**config.mk**
```make
export PLATFORM = asap7
export DESIGN_NAME = dftprobe_sequencer
export DESIGN_NICKNAME = d
export VERILOG_FILES = /design/src/rtl/dftprobe_sequencer.sv
export SDC_FILE = /design/constraint.sdc
export NUM_CORES = 1
export LEC_CHECK = 0
export BUFFER_PORTS_ARGS = -buffer_cell BUFx3_ASAP7_75t_R
export CAP_MARGIN = 20
export CORE_UTILIZATION = 55
export CORNER = BC
export DETAILED_ROUTE_END_ITERATION = 8
export GPL_ROUTABILITY_DRIVEN = 0
export PLACE_DENSITY = 0.84
export SYNTH_ARGS = -nofsm -noshare
export SYNTH_HDL_FRONTEND = slang
export SYNTH_SLANG_ARGS = --single-unit
```
**constraint.sdc**
```tcl
# times in ps, capacitances in fF
create_clock -name clk -period 430 [get_ports clk]
set_input_delay 86 -clock clk [delete_from_list [all_inputs] [get_ports clk]]
set_output_delay 86 -clock clk [all_outputs]
set_load 2 [all_outputs]
```
**src/rtl/dftprobe_sequencer.sv**
```systemverilog
// dftprobe_sequencer: walks a latched probe mask, enabling one probe cell at a time
// and capturing each probe's synchronized observe output after a settle period.
module dftprobe_sequencer #(
    parameter int N_PROBE = 8,
    parameter int SETTLE  = 4
) (
    input  logic               clk,
    input  logic               rst,
    input  logic               start,
    input  logic               abort,
    input  logic [N_PROBE-1:0] probe_mask,
    input  logic [N_PROBE-1:0] tdi,
    output logic [N_PROBE-1:0] ten,
    output logic [N_PROBE-1:0] result,
    output logic               busy,
    output logic               done,
    output logic               aborted
);
    localparam int IW = $clog2(N_PROBE);
    localparam int CW = $clog2(SETTLE);
    localparam logic [IW-1:0] LAST = IW'(N_PROBE - 1);
    localparam logic [N_PROBE-1:0] ONE = 1;

    typedef enum logic [2:0] {S_IDLE, S_SCAN, S_SETTLE, S_CAPTURE, S_GAP, S_DONE} state_t;

    state_t state, nxt;
    logic [IW-1:0] idx;
    logic [CW-1:0] cnt;
    logic [N_PROBE-1:0] mask, tdi_m, tdi_s;

    always_ff @(posedge clk or posedge rst) begin
        if (rst) state <= S_IDLE;
        else     state <= nxt;
    end

    always_comb begin
        nxt = state;
        case (state)
            S_IDLE:    nxt = start ? S_SCAN : S_IDLE;
            S_SCAN:    nxt = mask[idx] ? S_SETTLE : (idx == LAST ? S_DONE : S_SCAN);
            S_SETTLE:  nxt = (cnt == '0) ? S_CAPTURE : S_SETTLE;
            S_CAPTURE: nxt = S_GAP;
            S_GAP:     nxt = (idx == LAST) ? S_DONE : S_SCAN;
            default:   nxt = S_IDLE;
        endcase
        if (state != S_IDLE && abort) nxt = S_IDLE;
    end

    always_comb begin
        done = (state == S_DONE);
        busy = (state != S_IDLE) || aborted;
    end

    // Datapath updates key off nxt so an abort suppresses any pending capture or step.
    always_ff @(posedge clk or posedge rst) begin
        if (rst) begin
            tdi_m   <= '0;
            tdi_s   <= '0;
            ten     <= '0;
            result  <= '0;
            mask    <= '0;
            idx     <= '0;
            cnt     <= '0;
            aborted <= 1'b0;
        end else begin
            tdi_m   <= tdi;
            tdi_s   <= tdi_m;
            aborted <= (state != S_IDLE) && abort;
            ten     <= (nxt == S_SETTLE || nxt == S_CAPTURE) ? ONE << idx : '0;
            if (state == S_IDLE && start) begin
                mask   <= probe_mask;
                result <= '0;
                idx    <= '0;
            end
            if ((state == S_SCAN || state == S_GAP) && nxt == S_SCAN) idx <= idx + 1'b1;
            if (nxt == S_SETTLE) cnt <= (state == S_SCAN) ? CW'(SETTLE - 1) : cnt - 1'b1;
            if (state == S_CAPTURE && nxt == S_GAP) result[idx] <= tdi_s[idx];
        end
    end
endmodule

```
[Word-level counts from Yosys, hierarchy flattened]
Cells that the tools add are included.
Widths: inputs -> output; s select.
Cells by class
  shift-type cells: 1
  order comparisons: 2
  reduce and logical (&&, ||, !) cells: 12
  multiplexer cells: 19
  $add $sub $neg: 2
  equal/unequal tests: 10
Operator list (number)
  $mux 8: 3
  $mux 3: 5
  $pmux 3 s5: 1
  $eq 3x2->1 const B: 4
  $eq 3x3->1 const B: 4
  $bwmux 8: 1
  $shl 1x3->8 const A: 1
  $bmux 1 s3: 2
  $eq 3x1->1 const B: 2
  $logic_and 1x1->1: 5
  $mux 1: 5
  $lt 3x4->1 const B: 1
  $add 3x1->3 const B: 1
  $demux 1 s3: 1
  $ge 3x1->1 const B: 1
  $logic_not 3->1: 1
  $logic_or 1x1->1: 3
  $reduce_bool 3->1: 1
  $logic_not 2->1: 1
  $mux 2: 1
  $reduce_bool 2->1: 1
  $sub 2x1->2 const B: 1
Word-level totals
  output and inout bits: 19
  input bits: 20
  flip-flop bits (word level): 49

[Logic depth before layout (Yosys ltp)]
Gate-level depths: netlist of run 1.
  depth after elaboration: 8
  depth in mapped cells: 10
  mapped depth without buffers: 7

[Least setup slack after synthesis of run 1]
Ideal clock, no wire load.
  path type: input-to-reg
  start: input port abort
  end: register result[4]
  path slack: 220.9 ps
  buffers on the path: 0
  cell stages on the path: 5
  data arrival time: 194.4 ps
  cells stage by stage: OR4x1 > NOR2x1 > AND3x1 > AO21x1 > OA21x2
Between the ends
  cells in the longest elaborated chain, start to end: 5
RTL lines
  start, declared: RTL line 10  | input logic abort,
  $logic_and 1x1->1: RTL line 46  | if (state != S_IDLE && abort) nxt = S_IDLE;
  $mux 3: RTL line 46
  $eq 3x3->1: RTL line 77  | if (state == S_CAPTURE && nxt == S_GAP) result[idx] <= tdi_s[idx];
  $logic_and 1x1->1: RTL line 77
  $mux 8: RTL line 77
  end signal, assigned by index: RTL line 77
  end, declared: RTL line 14  | output logic [N_PROBE-1:0] result,
Every way passes these cells.
A chain may end at the register's enable or synchronous reset.

[Worst setup path after layout of run 1]
  start: register idx[1]
  end: register cnt[1]
Between the ends
  cells in the longest elaborated chain, start to end: 6
  elaborated cells between the ends (all ways): 8
RTL lines
  start, declared: RTL line 27  | logic [IW-1:0] idx;
  start signal, assigned: RTL line 75  | if ((state == S_SCAN || state == S_GAP) && nxt == S_SCAN) idx <= idx + 1'b1;
  $bmux 1 s3 / $eq 3x3->1 (equally long branches): RTL line 40, 43
  $mux 1 (not written as such) / $mux 3 (equally long branches): RTL line 40, 43
  $mux 3: RTL line 40  | S_SCAN: nxt = mask[idx] ? S_SETTLE : (idx == LAST ? S_DONE : S_SCAN);
  $pmux 3 s5 *: RTL line 38  | case (state)
  $mux 3 *: RTL line 46
  $eq 3x2->1 *: RTL line 76  | if (nxt == S_SETTLE) cnt <= (state == S_SCAN) ? CW'(SETTLE - 1) : cnt - 1'b1;
  end signal, assigned: RTL line 76
  end, declared: RTL line 28  | logic [CW-1:0] cnt;
Every way passes the cells marked *; elsewhere a longest branch is shown, timed or not. The select of a mux whose other input is x is not followed.

==> summary.md, run 1 <==
| Metric | Value |
|---|---|
| Hold Vio Cnt, Final | 0 |
| Setup crit start kind | flip-flop |
| Fmax | 3.872 GHz |
| CP arrival | 286 ps |
| Multi-input gate area | 11.93 um2 |
| Final setup fails | 0 |
| Vias | 2082 |
| Final HPWL DP | 390.7 um |
| Vias per cell | 5.751 |
| Comb pwr share | 0.438 |
| First-pass GRT wire length | 878 um |
| Simple-Gate Fraction of Synth Area | 0.1813 |
| Initial Util | 0.5704 |
| GRT overflow | 0 |
| Avg Synthesized Cell Area | 0.1524 um2 |
| Antenna-violating nets left | 0 |
| Worst vdd ir | 2744 uV |
| M4 usage | 0.02597 |
| Main combinational cell family by area after synthesis | simple AND/OR/NAND/NOR gates |
| CP Class | flip-flop to flip-flop |
| Sequential Area | 18.57 um2 |
| Compound-Gate Fraction of Synth Area | 0.1743 |
| Fin Setup TNS | 0 ps |
| #FFs+latches synth | 49 |
| Total Routed Length | 514 um |
| Die Wd | 9.808 um |
| Postcts setup bufs | 0 |
| All-Layer GR Usage | 0.06963 |
| Worst reg2reg path depth | 7 |
| Hold_buf cts | 0 |
| Status | complete, no violations |
| Final layout net count | 325 |
| Synthesis warning total | 1 |
| M3 Track Usage GR | 0.1475 |
| Area share of fa/ha/maj cells after synthesis | 0 |
| Cell area after layout | 40.28 um2 |
| Reg-to-reg slack, setup | 172 ps |
| Count of cell types in the netlist | 31 |
| RSZ-0062 raised after global routing | no |
| Iteration-0 DRC Markers | 19 |
| Die ar. | 96.20 um2 |
| Commonest non-fill, non-tap cells in the layout | 49 x DFFASRHQNx1, 49 x TIEHIx1, 40 x INVx1, 39 x BUFx3 |
| Final period util | 0.6006 |
| Placed instance area | 39.60 um2 |
| FP Rows | 28 |
| Fraction of layout cells with a size suffix above 1 | 0.3203 |
| Die H | 9.808 um |
| Worst flop-to-flop path startpoint | idx[1]$_DFFE_PP0P_ |
| M2 Use GR | 0.1477 |
| Worst relative slew slack | 0.5779 |
| Reg2reg end | cnt[1]$_DFFE_PP0P_ |
| Vias in the first global route | 1972 |
| Hold path start | tdi_m[5]$_DFF_PP0_ |
| Total power | 531.1 uW |
| I/O Buffers | 38 |
| GRT Max-Usage Layer | M2 |
| Worst Hold End | tdi_s[5]$_DFF_PP0_ |
| Clock power frac | 0.155 |
| Worst Hold Depth | 1 |
| Clock latency on the worst-skew pair | 41 ps |
| CTS Sinks | 49 |
| Min-Delay Path Class | flip-flop to flip-flop |
| Register share of total power | 0.407 |
| Net switching power | 209.8 uW |
| Largest net degree at the start of global routing | 50 |
| Post-synthesis sequential area ratio | 0.5539 |
| Antenna Cells | 0 |
| Worst Path Required | 458 ps |
| Crit path max fanout | 17 |
| Synth Cell Area | 33.53 um2 |
| TritonCTS clock tree | built |
| Worst-Margin Slew | 135.1 ps |
| Max_cap viols | 0 |
| Worst Clk Skew | 4.580 ps |
| Non-Filler Instances | 362 |
| Power Internal | 321.3 uW |
| Syn Inst Count | 220 |
| XOR/XNOR share of the synthesized area | 0 |
| Setup WS pre-CTS | 178.2 ps |
| CORE AREA | 58.79 um2 |
| Worst setup margin | 171.8 ps |
| Fill cell count | 307 |
| Pleak | 18.96 nW |
| Wire per inst | 1.420 um |
| Slew Viols, Final | 0 |
| H-tree levels | 2 |
| Max Buffers Root-to-Sink | 2 |
| Post-CTS Resized | 0 |
| Cells after DPL | 354 |
| IO Count | 39 |
| Total CTS buffers | 5 |
| Reg clk slew, reported paths | 31 ps |
| Clk Tree Root Cell | BUFx2 |
| Area Growth Syn to Fin | 20.13% |
| Crit path capture type | flip-flop |
| Min cycle time layout | 258.2 ps |
| DRC | 0 |
| Power per cell area | 13180 nW/um2 |
| First-pass iteration count of the detailed router | 2 |
| Sw frac | 0.3951 |
[layer usage]
| layer | share of wire | wire [um] |
|---|---|---|
| M7 | 0 | 0 |
| M6 | 0 | 0 |
| M5 | 0.025 | 13 |
| M4 | 0.099 | 51 |
| M3 | 0.53 | 272 |
| M2 | 0.34 | 176 |
[Yosys cell counts (all sizes together)]
master | count | area share
AND2 | 13 | 0.034
AND3 | 10 | 0.027
AND4 | 3 | 0.0091
AO21 | 12 | 0.031
AO22 | 2 | 0.0087
AO222 | 1 | 0.0052
AO32 | 5 | 0.017
AOI21 | 1 | 0.0035
AOI221 | 1 | 0.0061
BUF | 9 | 0.032
DFFASRHQN | 49 | 0.55
INV | 42 | 0.057
NAND2 | 21 | 0.055
NOR2 | 10 | 0.028
NOR3 | 1 | 0.0048
OA21 | 21 | 0.064
OA211 | 4 | 0.014
OA22 | 1 | 0.0043
OA31 | 2 | 0.013
OAI21 | 2 | 0.0070
OR2 | 3 | 0.0078
OR3 | 4 | 0.010
OR4 | 2 | 0.0061
TIEHI | 1 | 0.0013
[state kept, by name, summed over array words and instances, names as in the netlist]
register	flops
idx	3
mask	8
state	3
tdi_s	8
aborted	1
ten	8
tdi_m	8
cnt	2
result	8
[through the flow]
step / hold WS, ps / util
global placement: 30.89 / 0.6736
detailed placement: 31.16 / 0.6736
finish: 28.72 / 0.6853
CTS: 29.27 / 0.6853
global route: 30.10 / 0.6853
floorplan: 30.83 / -
[cell type report]
cell class                 count  area share
clock inverter                 1    0.001810
clock buffer                   7     0.01520
sequential                    49      0.4611
multi-input combinational    119      0.2961
tie                           49     0.05320
timing repair buffer          39     0.08469
inverter                      42     0.04741
tap                           56     0.04054
[power groups by stage]
stage	clock (mW)	sequential, mW	combinational, mW
after floorplan	0	0.202	0.236
after CTS	0.0835	0.216	0.233
after global placement	0	0.220	0.229
after detailed placement	0	0.220	0.232
final	0.0825	0.216	0.232
after global routing	0.0872	0.219	0.244
[worst max-delay path: stages (launching register included)]
cell	delay (ps)
DFFASRHQNx1	86
AND2x2	33
AO21x1	16
AO22x2	23
OA31x2	24
NOR2x2	20
OA211x2	23
OA22x2	16
[worst max-delay path by stage]
| stage | start | to | slack [ps] |
|---|---|---|---|
| 2_1_floorplan | abort | result[4]$_DFF_PP0_ | 221 |
| 3_3_place_gp | idx[1]$_DFFE_PP0P_ | idx[2]$_DFFE_PP0P_ | 180 |
| 3_5_place_dp | idx[1]$_DFFE_PP0P_ | idx[1]$_DFFE_PP0P_ | 178 |
| 4_1_cts | idx[1]$_DFFE_PP0P_ | idx[2]$_DFFE_PP0P_ | 172 |
| 5_1_grt | idx[1]$_DFFE_PP0P_ | idx[2]$_DFFE_PP0P_ | 162 |
| 6_report | idx[1]$_DFFE_PP0P_ | cnt[1]$_DFFE_PP0P_ | 172 |
[cell families after synthesis]
group,count (synthesis)
buffers and inverters,51
AND/OR/NAND/NOR,67
flip-flops,49
AO/OA/AOI/OAI,52
other,1
No activity file was read; power rests on OpenSTA's default activity.
==> inputs of run 2 (changes only) <==
CORE_UTILIZATION = 51   (was 55)
PLACE_DENSITY = 0.82   (was 0.84)
clock period = 230 ps   (was 430 ps; I/O delays follow)
==> summary.md, run 2 (synthesized netlist as in run 1, its figures left out) <==
| Metric | Value |
|---|---|
| IO Count | 39 |
| Postcts setup bufs | 0 |
| CTS Sinks | 49 |
| Fraction of layout cells with a size suffix above 1 | 0.3540 |
| Final HPWL DP | 422.4 um |
| First-pass GRT wire length | 933 um |
| Pleak | 20.39 nW |
| Min-Delay Path Class | input pin to flip-flop |
| Total Routed Length | 552 um |
| Fin Setup TNS | 0 ps |
| Iteration-0 DRC Markers | 52 |
| CP arrival | 251 ps |
| All-Layer GR Usage | 0.07149 |
| Cells after DPL | 365 |
| Reg clk slew, reported paths | 30 ps |
| Vias | 2164 |
| Fmax | 4.467 GHz |
| Die H | 10.11 um |
| Min cycle time layout | 223.9 ps |
| I/O Buffers | 38 |
| Worst Path Required | 257 ps |
| Placed instance area | 40.50 um2 |
| Setup crit start kind | flip-flop |
| Final layout net count | 342 |
| DRC | 0 |
| Crit path capture type | flip-flop |
| Crit path max fanout | 16 |
| Largest net degree at the start of global routing | 50 |
| Worst Hold Depth | 2 |
| Vias in the first global route | 2136 |
| Critical path cell sequence | BUFx6f > AND2x2 > AO21x1 > AO22x2 > OA31x2 > NOR2x2 > OA211x2 > OA22x2 |
| CORE AREA | 63.00 um2 |
| Worst vdd ir | 6730 uV |
| Commonest non-fill, non-tap cells in the layout | 49 x DFFASRHQNx1, 49 x TIEHIx1, 47 x BUFx3, 40 x INVx1 |
| Final hold slack | 12.70 ps |
| Max_cap viols | 0 |
| Antenna Cells | 0 |
| Worst Clk Skew | 4.176 ps |
| Final setup fails | 0 |
| Worst-Margin Slew | 109.9 ps |
| Cell area after layout | 41.70 um2 |
| Worst relative slew slack | 0.6565 |
| Clk Tree Root Cell | BUFx2 |
| Clock latency on the worst-skew pair | 40 ps |
| Post-CTS Resized | 0 |
| Initial Util | 0.5323 |
| H-tree levels | 2 |
| Die Wd | 10.11 um |
| Total CTS buffers | 5 |
| Max Buffers Root-to-Sink | 2 |
| Crit-path slowest cell | DFFASRHQNx1 |
| Wire per inst | 1.453 um |
| CP peak stage delay | 49 ps |
| Power per cell area | 24390 nW/um2 |
| Worst reg2reg path depth | 8 |
| Area Growth Syn to Fin | 24.35% |
| Vias per cell | 5.695 |
| Hold Vio Cnt, Final | 0 |
| Slew Viols, Final | 0 |
| CP Class | flip-flop to flip-flop |
| Non-Filler Instances | 380 |
| GRT overflow | 0 |
| RSZ-0062 raised after global routing | no |
| Die ar. | 102.2 um2 |
| Status | complete, no violations |
| TritonCTS clock tree | built |
| First-pass iteration count of the detailed router | 4 |
| FP Rows | 29 |
| Antenna-violating nets left | 0 |
| Final period util | 0.9734 |
==> run 2: critical path, delay by kind of cell, from the launching register on <==
family	cells	cell delay, ps
and+or+nand+nor	2	38
buffers and inverters	1	22
AOI/OAI and AO/OA	5	100
DFF	1	49
==> run 2: layer usage <==
metal,track usage,up-vias,part of all wire,wire [um]
M7,0,-,0,0
M6,0,0,0,0
M2,0.1377,1167,0.33,181
M1,-,862,-,-
M5,0.01691,0,0.024,13
M4,0.03163,15,0.11,58
M3,0.1602,120,0.54,299
==> run 2: layout make-up <==
cell class	count	area [um2]
clock buffers	7	0.6124
fillers	340	21.30
inverters	42	1.910
multi-input cells	119	11.93
flip-flops and latches	49	18.57
well taps	58	1.691
tie cells	49	2.143
repair buffers	56	4.841
==> run 2: stage by stage <==
stage / setup WS (ps) / util / total power [mW]
after global routing: 2.130 / 0.6619 / 1.051
after floorplan: 27.84 / - / 0.8202
after global placement: 15.92 / 0.6429 / 0.8646
after detailed placement: 12.66 / 0.6429 / 0.8721
final: 6.112 / 0.6619 / 1.017
after CTS: 7.814 / 0.6549 / 1.016
==> run 2: final timing paths <==
| kind | start | endpoint | slack (ps) |
|---|---|---|---|
| worst max-delay path | idx[1]$_DFFE_PP0P_ | cnt[1]$_DFFE_PP0P_ | 6 |
| worst min-delay path | tdi[2] | tdi_m[2]$_DFF_PP0_ | 13 |
| worst max register to register | idx[1]$_DFFE_PP0P_ | cnt[1]$_DFFE_PP0P_ | 6 |
| worst min register to register | tdi_m[3]$_DFF_PP0_ | tdi_s[3]$_DFF_PP0_ | 28 |
| max in group asynchronous | rst | idx[0]$_DFFE_PP0P_ | 169 |
| min in group asynchronous | rst | tdi_m[7]$_DFF_PP0_ | 33 |
==> run 2: repair_timing <==
action                                 in CTS  in global routing
setup endpoints to repair                   0                  0
endpoints found under the hold margin       2                  6
hold buffers                                2                  6
==> run 2: report_power, final <==
| part | internal, mW | leakage (nW) | total, mW | switching, mW |
|---|---|---|---|---|
| logic | 0.232 | 14.5 | 0.491 | 0.259 |
| registers | 0.332 | 5.48 | 0.378 | 0.0466 |
| clock network | 0.0547 | 0.413 | 0.148 | 0.0935 |
| total | 0.618 | 20.4 | 1.02 | 0.399 |
==> inputs of run 3 (changes only) <==
BUFFER_PORTS_ARGS = -buffer_cell BUFx2_ASAP7_75t_R   (was -buffer_cell BUFx3_ASAP7_75t_R)
CORE_MARGIN = 1   (was unset)
==> summary.md, run 3 (synthesized netlist as in run 1, its figures left out) <==
| Metric | Value |
|---|---|
| Total CTS buffers | 5 |
| Power Internal | 624.2 uW |
| Area Growth Syn to Fin | 23.91% |
| Clk Tree Root Cell | BUFx2 |
| Max_cap viols | 0 |
| Slew Viols, Final | 0 |
| RSZ-0062 raised after global routing | no |
| CORE AREA | 63.00 um2 |
| Total Routed Length | 541 um |
| Register share of total power | 0.366 |
| Status | complete, no violations |
| Commonest non-fill, non-tap cells in the layout | 51 x BUFx2, 49 x DFFASRHQNx1, 49 x TIEHIx1, 40 x INVx1 |
| Wire per inst | 1.409 um |
| Final HPWL DP | 409.2 um |
| Crit path max fanout | 16 |
| Comb pwr share | 0.481 |
| Iteration-0 DRC Markers | 19 |
| First-pass iteration count of the detailed router | 4 |
| Sw frac | 0.3953 |
| Final setup fails | 0 |
| CTS Sinks | 49 |
| Largest net degree at the start of global routing | 50 |
| Antenna Cells | 0 |
| Worst relative slew slack | 0.6135 |
| Fin Setup TNS | 0 ps |
| Die H | 10.11 um |
| Crit path capture type | flip-flop |
| Final period util | 0.9584 |
| Power per cell area | 24840 nW/um2 |
| Min-Delay Path Class | input pin to flip-flop |
| Initial Util | 0.5323 |
| Antenna-violating nets left | 0 |
| Die ar. | 102.2 um2 |
| GRT overflow | 0 |
| Fmax | 4.536 GHz |
| Worst Clk Skew | 4.514 ps |
| TritonCTS clock tree | built |
| Setup crit start kind | flip-flop |
| Commonest non-fill, non-tap cell in the layout | BUFx2 |
| Die Wd | 10.11 um |
| Max Buffers Root-to-Sink | 2 |
| Hold Vio Cnt, Final | 0 |
| H-tree levels | 2 |
| Vias | 2192 |
| Clock latency on the worst-skew pair | 42 ps |
| Final layout net count | 345 |
| Cells after DPL | 364 |
| Vias per cell | 5.708 |
| Worst-Margin Slew | 123.7 ps |
| CP arrival | 250 ps |
| FP Rows | 29 |
| First-pass GRT wire length | 901 um |
| Reg clk slew, reported paths | 33 ps |
| CP Class | flip-flop to flip-flop |
| Non-Filler Instances | 384 |
| Post-CTS Resized | 0 |
| Worst vdd ir | 4942 uV |
| DRC | 0 |
| Net switching power | 408.1 uW |
| All-Layer GR Usage | 0.06779 |
| Vias in the first global route | 2100 |
| Pleak | 19.79 nW |
| Clock power frac | 0.153 |
| Worst Path Required | 259 ps |
| Min cycle time layout | 220.4 ps |
| Fraction of layout cells with a size suffix above 1 | 0.3620 |
| IO Count | 39 |
| I/O Buffers | 38 |
run 3: changes by cell type in the layout (fill, tap and decap cells not counted), sizes merged:
cell and delta:
BUF +2, INV +2
run 3: worst paths after layout:
| path | slack (ps) | cells after the start | endpoint | startpoint |
|---|---|---|---|---|
| worst max-delay path | 10 | 8 | cnt[1]$_DFFE_PP0P_ | idx[1]$_DFFE_PP0P_ |
| worst min-delay path | 11 | 2 | tdi_m[2]$_DFF_PP0_ | tdi[2] |
| worst max register to register | 10 | 8 | cnt[1]$_DFFE_PP0P_ | idx[1]$_DFFE_PP0P_ |
| worst min register to register | 31 | 1 | tdi_s[0]$_DFF_PP0_ | tdi_m[0]$_DFF_PP0_ |
| max in group asynchronous | 165 | 3 | state[1]$_DFF_PP0_ | rst |
| min in group asynchronous | 27 | 3 | aborted$_DFF_PP0_ | rst |
run 3: through the flow:
stage               power (mW)  setup slack, ps    util  hold slack, ps  cell area, um2
global placement        0.8511            12.56  0.6327           30.94           39.86
global route             1.066            2.271  0.6596           9.003           41.55
CTS                      1.014            4.987  0.6519         0.01866           41.07
finish                   1.032            9.559  0.6596           11.18           41.55
floorplan               0.8202            27.84       -           30.83           35.63
detailed placement      0.8584            9.344  0.6327           31.05           39.86
run 3: repair_timing:
action,CTS,global route
setup buffers,0,4
hold endpoints to repair,7,1
hold buffers,7,1
setup endpoints to repair,0,1
run 3: power groups by stage:
stage / sequential [mW] / combinational [mW] / clock [mW]
2_1_floorplan: 0.378 / 0.442 / 0
3_3_place_gp: 0.388 / 0.464 / 0
3_5_place_dp: 0.389 / 0.469 / 0
4_1_cts: 0.381 / 0.473 / 0.159
5_1_grt: 0.382 / 0.518 / 0.166
6_report: 0.378 / 0.497 / 0.158
run 3: layout make-up:
| cell class | count | area (um2) |
|---|---|---|
| fill | 334 | 21.45 |
| sequential | 49 | 18.57 |
| multi-input combinational | 119 | 11.93 |
| timing repair buffer | 59 | 4.607 |
| tie | 49 | 2.143 |
| inverter | 42 | 1.910 |
| tap | 58 | 1.691 |
| clock buffer | 6 | 0.5395 |
| clock inverter | 2 | 0.1604 |
run 3: per-layer routing:
layer,vias to the layer above,wire length (um),GRT usage
M1,869,-,-
M2,1180,174,0.1277
M3,125,299,0.1540
M4,18,54,0.02960
M5,0,12,0.01691
M6,0,0,0
M7,-,0,0
run 3: worst max-delay path, cell delays in order (launching register included):
cell and delay (ps):
DFFASRHQNx1 50, BUFx6f 22, AND2x2 18, AO21x1 15, AO22x2 22, OA21x2 21
NOR2x1 18, OA211x2 24, OA22x2 16
